### src/rtl/l2_tlb_refill_ctrl.sv
// rtl/l2_tlb_refill_ctrl.sv - L2 TLB miss capture and page-table-walk refill sequencer
// Optional miss counter port and logic enabled by defining L2_TLB_PERF_CNT_EN.
module l2_tlb_refill_ctrl (
    input  logic        clk,
    input  logic        reset,
    input  logic        io_req_valid,
    input  logic [6:0]  io_req_bits_asid,
    input  logic [26:0] io_req_bits_vpn,
    input  logic        io_req_bits_instruction,
    input  logic        io_req_bits_store,
    input  logic        io_lookup_hit,
    input  logic        io_ptw_req_ready,
    input  logic        io_ptw_resp_valid,
    input  logic [19:0] io_ptw_resp_bits_ppn,
    input  logic        io_ptw_invalidate,
    output logic [1:0]  state,
    output logic [33:0] r_refill_asid_vpn,
    output logic        r_req_instruction,
    output logic        r_req_store,
    output logic        refill_valid,
    output logic [33:0] refill_tag,
    output logic [19:0] refill_ppn
`ifdef L2_TLB_PERF_CNT_EN
    ,
    output logic [31:0] miss_count
`endif
);

    typedef enum logic [1:0] {
        IDLE     = 2'd0,
        REQUEST  = 2'd1,
        WAIT     = 2'd2,
        WAIT_INV = 2'd3
    } state_t;

    state_t st;

    assign state = st;

    always_ff @(posedge clk or posedge reset) begin
        if (reset) begin
            st                <= IDLE;
            r_refill_asid_vpn <= '0;
            r_req_instruction <= 1'b0;
            r_req_store       <= 1'b0;
            refill_valid      <= 1'b0;
            refill_tag        <= '0;
            refill_ppn        <= '0;
`ifdef L2_TLB_PERF_CNT_EN
            miss_count        <= '0;
`endif
        end else begin
            refill_valid <= 1'b0;
            case (st)
                IDLE: begin
                    if (io_req_valid && !io_lookup_hit) begin
                        r_refill_asid_vpn <= {io_req_bits_asid, io_req_bits_vpn};
                        r_req_instruction <= io_req_bits_instruction;
                        r_req_store       <= io_req_bits_store;
`ifdef L2_TLB_PERF_CNT_EN
                        miss_count        <= miss_count + 32'd1;
`endif
                        st                <= REQUEST;
                    end
                end
                REQUEST: begin
                    // An invalidate before the walker took the request drops it;
                    // after acceptance the walk must still drain its response.
                    if (io_ptw_invalidate) begin
                        st <= io_ptw_req_ready ? WAIT_INV : IDLE;
                    end else if (io_ptw_req_ready) begin
                        st <= WAIT;
                    end
                end
                WAIT: begin
                    if (io_ptw_resp_valid) begin
                        refill_valid <= 1'b1;
                        refill_tag   <= r_refill_asid_vpn;
                        refill_ppn   <= io_ptw_resp_bits_ppn;
                        st           <= IDLE;
                    end else if (io_ptw_invalidate) begin
                        st <= WAIT_INV;
                    end
                end
                WAIT_INV: begin
                    if (io_ptw_resp_valid) begin
                        st <= IDLE;
                    end
                end
                default: st <= IDLE;
            endcase
        end
    end

endmodule

### config.mk
export PLATFORM = asap7
export DESIGN_NAME = l2_tlb_refill_ctrl
export DESIGN_NICKNAME = d
export VERILOG_FILES = /design/src/rtl/l2_tlb_refill_ctrl.sv
export SDC_FILE = /design/constraint.sdc
export NUM_CORES = 1
export LEC_CHECK = 0
export ABC_AREA = 1
export BUFFER_PORTS_ARGS = -buffer_cell BUFx2_ASAP7_75t_R
export CORE_ASPECT_RATIO = 0.6
export CORE_MARGIN = 1
export CORE_UTILIZATION = 47
export CORNER = BC
export DETAILED_ROUTE_END_ITERATION = 8
export GPL_TIMING_DRIVEN = 1
export PLACE_DENSITY = 0.9
export RECOVER_POWER = 50
export SLEW_MARGIN = 20
export SYNTH_ARGS = -nofsm -noshare
export SYNTH_HDL_FRONTEND = slang
export SYNTH_SLANG_ARGS = --single-unit
### constraint.sdc
# times in ps, capacitances in fF
create_clock -name clk -period 190 [get_ports clk]
set_clock_uncertainty 10 [all_clocks]
set_input_delay 28.5 -clock clk [delete_from_list [all_inputs] [get_ports clk]]
set_output_delay 28.5 -clock clk [all_outputs]
set_load 3 [all_outputs]
==> results.txt, run 1 <==
Status -> complete, no violations
Worst path bufs/invs -> 2
Crit Path Max Fanout -> 40
Hold WS -> 1.57 ps
DR vias/cell -> 6.21
Most common cell in the synthesized netlist -> INVx1
Max Cap Viol -> 0
DR WL/cell -> 1.81 um
Unique masters post-synth -> 19
Clock latency on the worst-skew pair -> 49 ps
DR pass1 iterations -> 3
Sequential element share of the synthesized area -> 57.4%
Largest stage delay, worst path -> 59 ps
Final Hold Vio Count -> 0
Post-synth top area share -> 57.4%
Max VDD drop -> 9.77 mV
Internal power -> 2.14 mW
Clock share of power -> 12.3%
Cell row count -> 32
Reg power frac -> 38.0%
Setup TNS -> 0 ps
CTS Sinks -> 93
Crit path max-delay family -> flip-flops
Cells after synthesis -> 430
Part of the cycle the worst path needs -> 97.5%
Clock-pin slew on the worst setup and hold paths -> 21 ps
Antenna cells -> 0
#FFs+latches synth -> 93
Synth top area cells -> DFFASRHQNx1 (57%), AO21x1 (11%), AND3x1 (8.0%), INVx1 (7.0%), NOR2x1 (5.7%)
Core area -> 127 um2
Post-CTS sizing -> 0
Final std cells w/o fill -> 819
Tot Pwr -> 3.60 mW
DIE AREA -> 182 um2
Final Setup Violations -> 0
Inst Count DP -> 731
Worst path cell trace -> INVx5 -> NOR2x2 -> NAND2x2 -> BUFx6f -> AO21x2
Hold Crit Class -> primary input to flip-flop
# nets final -> 814
Top Ports -> 156
Logic pwr share -> 49.7%
Rel. slew slack -> 58.2%
Slowest cell on the critical path -> DFFASRHQNx1
Fraction of registers with async set/reset -> 100%
Final ANT Viol Nets -> 0
Fmax -> 5400 MHz
Worst slack at placement -> 14.2 ps
GPL Wtd Cong -> 0.546
Switching pwr -> 1.45 mW
Prevailing post-synth register cell -> DFFASRHQNx1
Share of cells above drive strength 1 -> 36.4%
Crit Path Class -> flip-flop to flip-flop
PortBufs -> 155
CTS tree -> done
Starting DRT DRC Count -> 113
H-tree level count -> 3
Die Ht -> 10.9 um
FILL cells -> 596
Global-route wire length before repair -> 2.31 mm
Final worst path period need -> 185 ps
RSZ-0062 raised after global routing -> no
Critical path arrival -> 211 ps
Sw frac -> 40.4%
GRT Overall Usage -> 9.86%
Clk buf depth -> 2
Tightest Pin Transition -> 134 ps
CTS buffer count -> 9
Area leader, netlist -> DFFASRHQNx1
Root Buffer Master -> BUFx4
Leak pwr -> 36.8 nW
Largest net degree at the start of global routing -> 41
Die W -> 16.8 um
Top post-synthesis cells by count -> INVx1 (99), DFFASRHQNx1 (93), AO21x1 (80)
Synth Cell Area -> 61.4 um2
Vias -> 5082
Post-route setup slack -> 4.72 ps
Crit start category -> flip-flop
CP required -> 216 ps
# DRC -> 0
Mean Syn Cell Area -> 0.143 um2
Number of global-route vias before repair -> 4726
Post-detail-place hpwl -> 1.05 mm
Initial core utilization -> 48.4%
Ys Warns -> 1
Fin. max-slew vios -> 0
Grt ovf -> 0
Total Wirelength -> 1.48 mm
PD cells -> 42600 mW/mm2
Layout area overhead -> 37.5%
Nature of the critical path endpoint -> flip-flop
[worst register-to-register path, stage delays in order, from the launching register on]
cell and delay [ps]:
DFFASRHQNx1 59, INVx5 14, NOR2x2 12, NAND2x2 12, BUFx6f 23, AO21x2 43
[layout make-up]
cell class | count | area (um2) | area share, %
multi-input cells | 207 | 18.7 | 22.2
repair buffers | 245 | 18.3 | 21.7
well taps | 64 | 1.87 | 2.21
tie cells | 93 | 4.07 | 4.82
clock inverters | 4 | 0.365 | 0.432
flip-flops and latches | 93 | 35.3 | 41.7
clock buffers | 11 | 1.33 | 1.57
inverters | 102 | 4.55 | 5.39
[final timing paths]
path	from	endpoint	slack (ps)	cells past startpoint
max	state[0]	refill_ppn[7]	5	5
min in group asynchronous	reset	refill_ppn[4]	25	4
max reg2reg	state[0]	refill_ppn[7]	5	5
min reg2reg	refill_tag[7]	refill_tag[7]	38	2
min	io_req_valid	state[1]	2	5
max in group asynchronous	reset	refill_ppn[17]	61	5
[registers in the layout, summed over array words and instances (netlist names)]
register           cells
r_req_instruction      1
refill_tag            34
refill_valid           1
state                  2
r_refill_asid_vpn     34
r_req_store            1
refill_ppn            20
[power by group through the flow]
stage / combinational [mW] / sequential, mW / clock (mW)
2_1_floorplan: 1.26 / 1.37 / 0
3_3_place_gp: 1.72 / 1.39 / 0
3_5_place_dp: 1.74 / 1.40 / 0
4_1_cts: 1.78 / 1.37 / 0.445
5_1_grt: 1.86 / 1.38 / 0.464
6_report: 1.79 / 1.37 / 0.443
[routing by layer]
metal / vias to the layer above / global-route usage (%) / routed length (um)
M3: 494 / 18.6 / 681
M6: 0 / 0 / 0
M7: - / 0 / 0
M5: 0 / 3.71 / 81
M2: 2630 / 22.1 / 470
M1: 1865 / - / -
M4: 93 / 4.38 / 247
[placed cells by master, fill, tap and decap left out]
cell,netlist,routed
AOI22x1,1,1
NOR2x1,40,40
INVx2,2,2
BUFx6f,9,4
BUFx2,13,231
AO21x2,10,10
INVx4,0,1
AO21x1,80,80
BUFx8,0,1
AND3x1,56,56
NAND2x2,1,1
INVx1,99,99
AOI21x1,1,1
NAND3x1,3,3
BUFx12,0,1
BUFx3,0,10
OAI21x1,2,2
INVx5,1,3
NOR2x2,1,1
INVx3,0,1
BUFx4,0,9
NAND2x1,12,12
DFFASRHQNx1,93,93
TIEHIx1,1,93
[timing repair]
action	CTS	global route
hold buffers	60	12
setup buffers	1	0
hold endpoints to repair	75	12
endpoints found under the setup margin	1	0
[metrics by stage]
step	utilization [%]	area, um2
6_report	66.6	84.5
5_1_grt	66.6	84.5
4_1_cts	66.1	83.9
3_5_place_dp	61.3	77.7
3_3_place_gp	61.3	77.7
2_1_floorplan	-	65.5
[logic make-up (layout without fill, tap and decap cells)]
logic type | after synthesis | count (layout) | share of synthesized area [%]
buffers and inverters | 129 | 362 | 12.0
AND/OR/NAND/NOR | 113 | 113 | 16.6
AO/OA/AOI/OAI | 94 | 94 | 13.9
flip-flops | 93 | 93 | 57.4
other | 1 | 93 | 0.0712
No activity file was read; power rests on OpenSTA's default activity.
==> run 2: changes to the inputs <==
--- a/config.mk
+++ b/config.mk
@@ -9,11 +9,11 @@
 export BUFFER_PORTS_ARGS = -buffer_cell BUFx2_ASAP7_75t_R
 export CORE_ASPECT_RATIO = 0.6
 export CORE_MARGIN = 1
-export CORE_UTILIZATION = 47
+export CORE_UTILIZATION = 52
 export CORNER = BC
 export DETAILED_ROUTE_END_ITERATION = 8
 export GPL_TIMING_DRIVEN = 1
-export PLACE_DENSITY = 0.9
+export PLACE_DENSITY = 0.94
 export RECOVER_POWER = 50
 export SLEW_MARGIN = 20
 export SYNTH_ARGS = -nofsm -noshare
==> constraint.sdc (replaced) <==
# times in ps, capacitances in fF
create_clock -name clk -period 180 [get_ports clk]
set_clock_uncertainty 10 [all_clocks]
set_input_delay 27 -clock clk [delete_from_list [all_inputs] [get_ports clk]]
set_output_delay 27 -clock clk [all_outputs]
set_load 3 [all_outputs]
==> run 2 against run 1 <==
- the run now ends with negative setup slack unresolved
- die area is 8.2% lower
- cell area is 3.3% higher
- sequential cell count stayed put
- first-iteration DRC count is 5.3% higher
- fmax is 2.2% higher
- worst setup slack worse by 6.0 ps
- via count is 6.5% higher
- critical path depth is 1 higher
- power is 8.4% higher
- global-route usage is 1.8 points higher
- critical path type unchanged
- largest power group unchanged
==> results.txt, run 2 (synthesized netlist as in run 1, its figures left out) <==
Post-route setup slack -> -1.29 ps
Crit Path Class -> flip-flop to flip-flop
DR pass1 iterations -> 5
Clk buf depth -> 2
Fin. max-slew vios -> 0
Core Util, Final -> 77.0%
Crit path max-delay family -> buffers and inverters
CP required -> 205 ps
Nature of the critical path endpoint -> flip-flop
Grt ovf -> 0
Max Cap Viol -> 0
Largest stage delay, worst path -> 45 ps
# DRC -> 0
DR WL/cell -> 1.91 um
Hold path cells -> 5
Final Hold Vio Count -> 0
PortBufs -> 155
Status -> finished with violations
Failing checks -> negative setup slack
Rel. slew slack -> 68.2%
DR vias/cell -> 6.39
Clock-pin slew on the worst setup and hold paths -> 19 ps
RR Startpoint -> state[1]
DIE AREA -> 167 um2
Biggest regs -> r_refill_asid_vpn x34, refill_tag x34, refill_ppn x20
Worst hold start -> io_ptw_req_ready
Initial core utilization -> 54.2%
Hold WS -> 1.20 ps
Hold EP -> state[1]
Vias -> 5410
Slowest cell on the critical path -> DFFASRHQNx1
Die W -> 16.0 um
Die Ht -> 10.4 um
Most common cell after layout, fill and taps aside -> BUFx2
Fmax -> 5520 MHz
FILL cells -> 504
Final ANT Viol Nets -> 0
Placed cell areas -> 77.5 um2
Final worst path period need -> 181 ps
Part of the cycle the worst path needs -> 101%
Cell row count -> 30
GPL Wtd Cong -> 0.589
Root Buffer Master -> BUFx4
Largest net degree at the start of global routing -> 37
Critical path arrival -> 206 ps
Tightest Pin Transition -> 102 ps
CTS Sinks -> 93
Crit start category -> flip-flop
Share of cells above drive strength 1 -> 39.0%
Worst path cell trace -> BUFx3 -> NAND2x1 -> INVx2 -> NAND2x1 -> BUFx6f -> AO21x1
# nets final -> 845
Clock latency on the worst-skew pair -> 49 ps
Number of global-route vias before repair -> 5030
Antenna cells -> 0
Post-detail-place hpwl -> 1.08 mm
Most frequent cells in the layout -> BUFx2 (261), INVx1 (99), DFFASRHQNx1 (93), TIEHIx1 (93), AO21x1 (80)
Most numerous cell on the critical path -> NAND2x1
Starting DRT DRC Count -> 119
PD cells -> 44700 mW/mm2
Hold Crit Class -> primary input to flip-flop
Worst path bufs/invs -> 3
H-tree level count -> 3
RR Endpoint -> r_refill_asid_vpn[19]
Crit Path Max Fanout -> 36
Global-route wire length before repair -> 2.49 mm
CTS buffer count -> 9
GRT Overall Usage -> 11.6%
Layout area overhead -> 42.0%
Final Instance Area -> 87.2 um2
Reg2Reg Setup Slack -> -1 ps
Top Ports -> 156
Leak pwr -> 38.8 nW
RSZ-0062 raised after global routing -> yes
Final Setup Violations -> 2
Path depth of the worst reg2reg path -> 6
Total Wirelength -> 1.62 mm
Core area -> 113 um2
CTS tree -> done
Worst slack at placement -> 4.98 ps
Max VDD drop -> 12.7 mV
==> run 2: cell types whose count changed in the layout (fill, tap and decap cells not counted), sizes merged <==
cell | before | now
BUF | 256 | 289
CKINVDC | 0 | 1
INV | 106 | 104
==> run 2: timing repair <==
action | CTS | global route
endpoints found under the setup margin | 1 | 10
endpoints found under the hold margin | 70 | 26
hold buffers | 76 | 26
setup buffers | 2 | 0
resized for setup | 0 | 4
==> run 2: stage by stage <==
stage / cells / setup TNS (ps) / power, mW
2_1_floorplan: 522 / 0 / 2.77
3_3_place_gp: 727 / 0 / 3.28
3_5_place_dp: 727 / 0 / 3.32
4_1_cts: 821 / 0 / 3.86
5_1_grt: 847 / -11.9 / 4.01
6_report: 847 / -1.47 / 3.90
==> run 2: area by class of cell <==
class | count | area (um2) | area share [%]
Clock inverter | 3 | 0.496 | 0.568
Sequential cell | 93 | 35.3 | 40.4
Tie cell | 93 | 4.07 | 4.66
Tap cell | 60 | 1.75 | 2.01
Inverter | 102 | 4.55 | 5.21
Multi-Input combinational cell | 207 | 18.7 | 21.5
Clock buffer | 13 | 1.63 | 1.87
Timing Repair Buffer | 276 | 20.8 | 23.8
==> run 2: routing by layer <==
layer / routed length [um] / vias up / track usage, %
M7: 0 / - / 0
M6: 0 / 0 / 0
M5: 91 / 0 / 3.95
M4: 228 / 100 / 5.04
M3: 805 / 540 / 23.4
M2: 495 / 2842 / 24.9
M1: - / 1928 / -
==> run 2: tightest hold or removal path, delay by kind of cell <==
kind	cells	cell delay, ps
AO/OA/AOI/OAI	2	15
buffers and inverters	2	23
AND/OR/NAND/NOR	1	7
==> run 2: worst max-delay path by stage <==
stage | start | to | slack (ps) | cells past startpoint
2_1_floorplan | state[0] | refill_ppn[10] | 8 | 7
3_3_place_gp | state[0] | state[0] | 8 | 8
3_5_place_dp | state[0] | state[0] | 5 | 8
4_1_cts | state[0] | state[0] | 2 | 3
5_1_grt | state[1] | r_refill_asid_vpn[19] | -4 | 6
6_report | state[1] | r_refill_asid_vpn[19] | -1 | 6
==> run 2: power by group <==
part | total, mW | switching (mW) | leakage (nW) | internal [mW]
registers | 1.44 | 0.178 | 10.4 | 1.27
clock network | 0.506 | 0.267 | 1.56 | 0.238
logic | 1.95 | 1.12 | 26.8 | 0.824
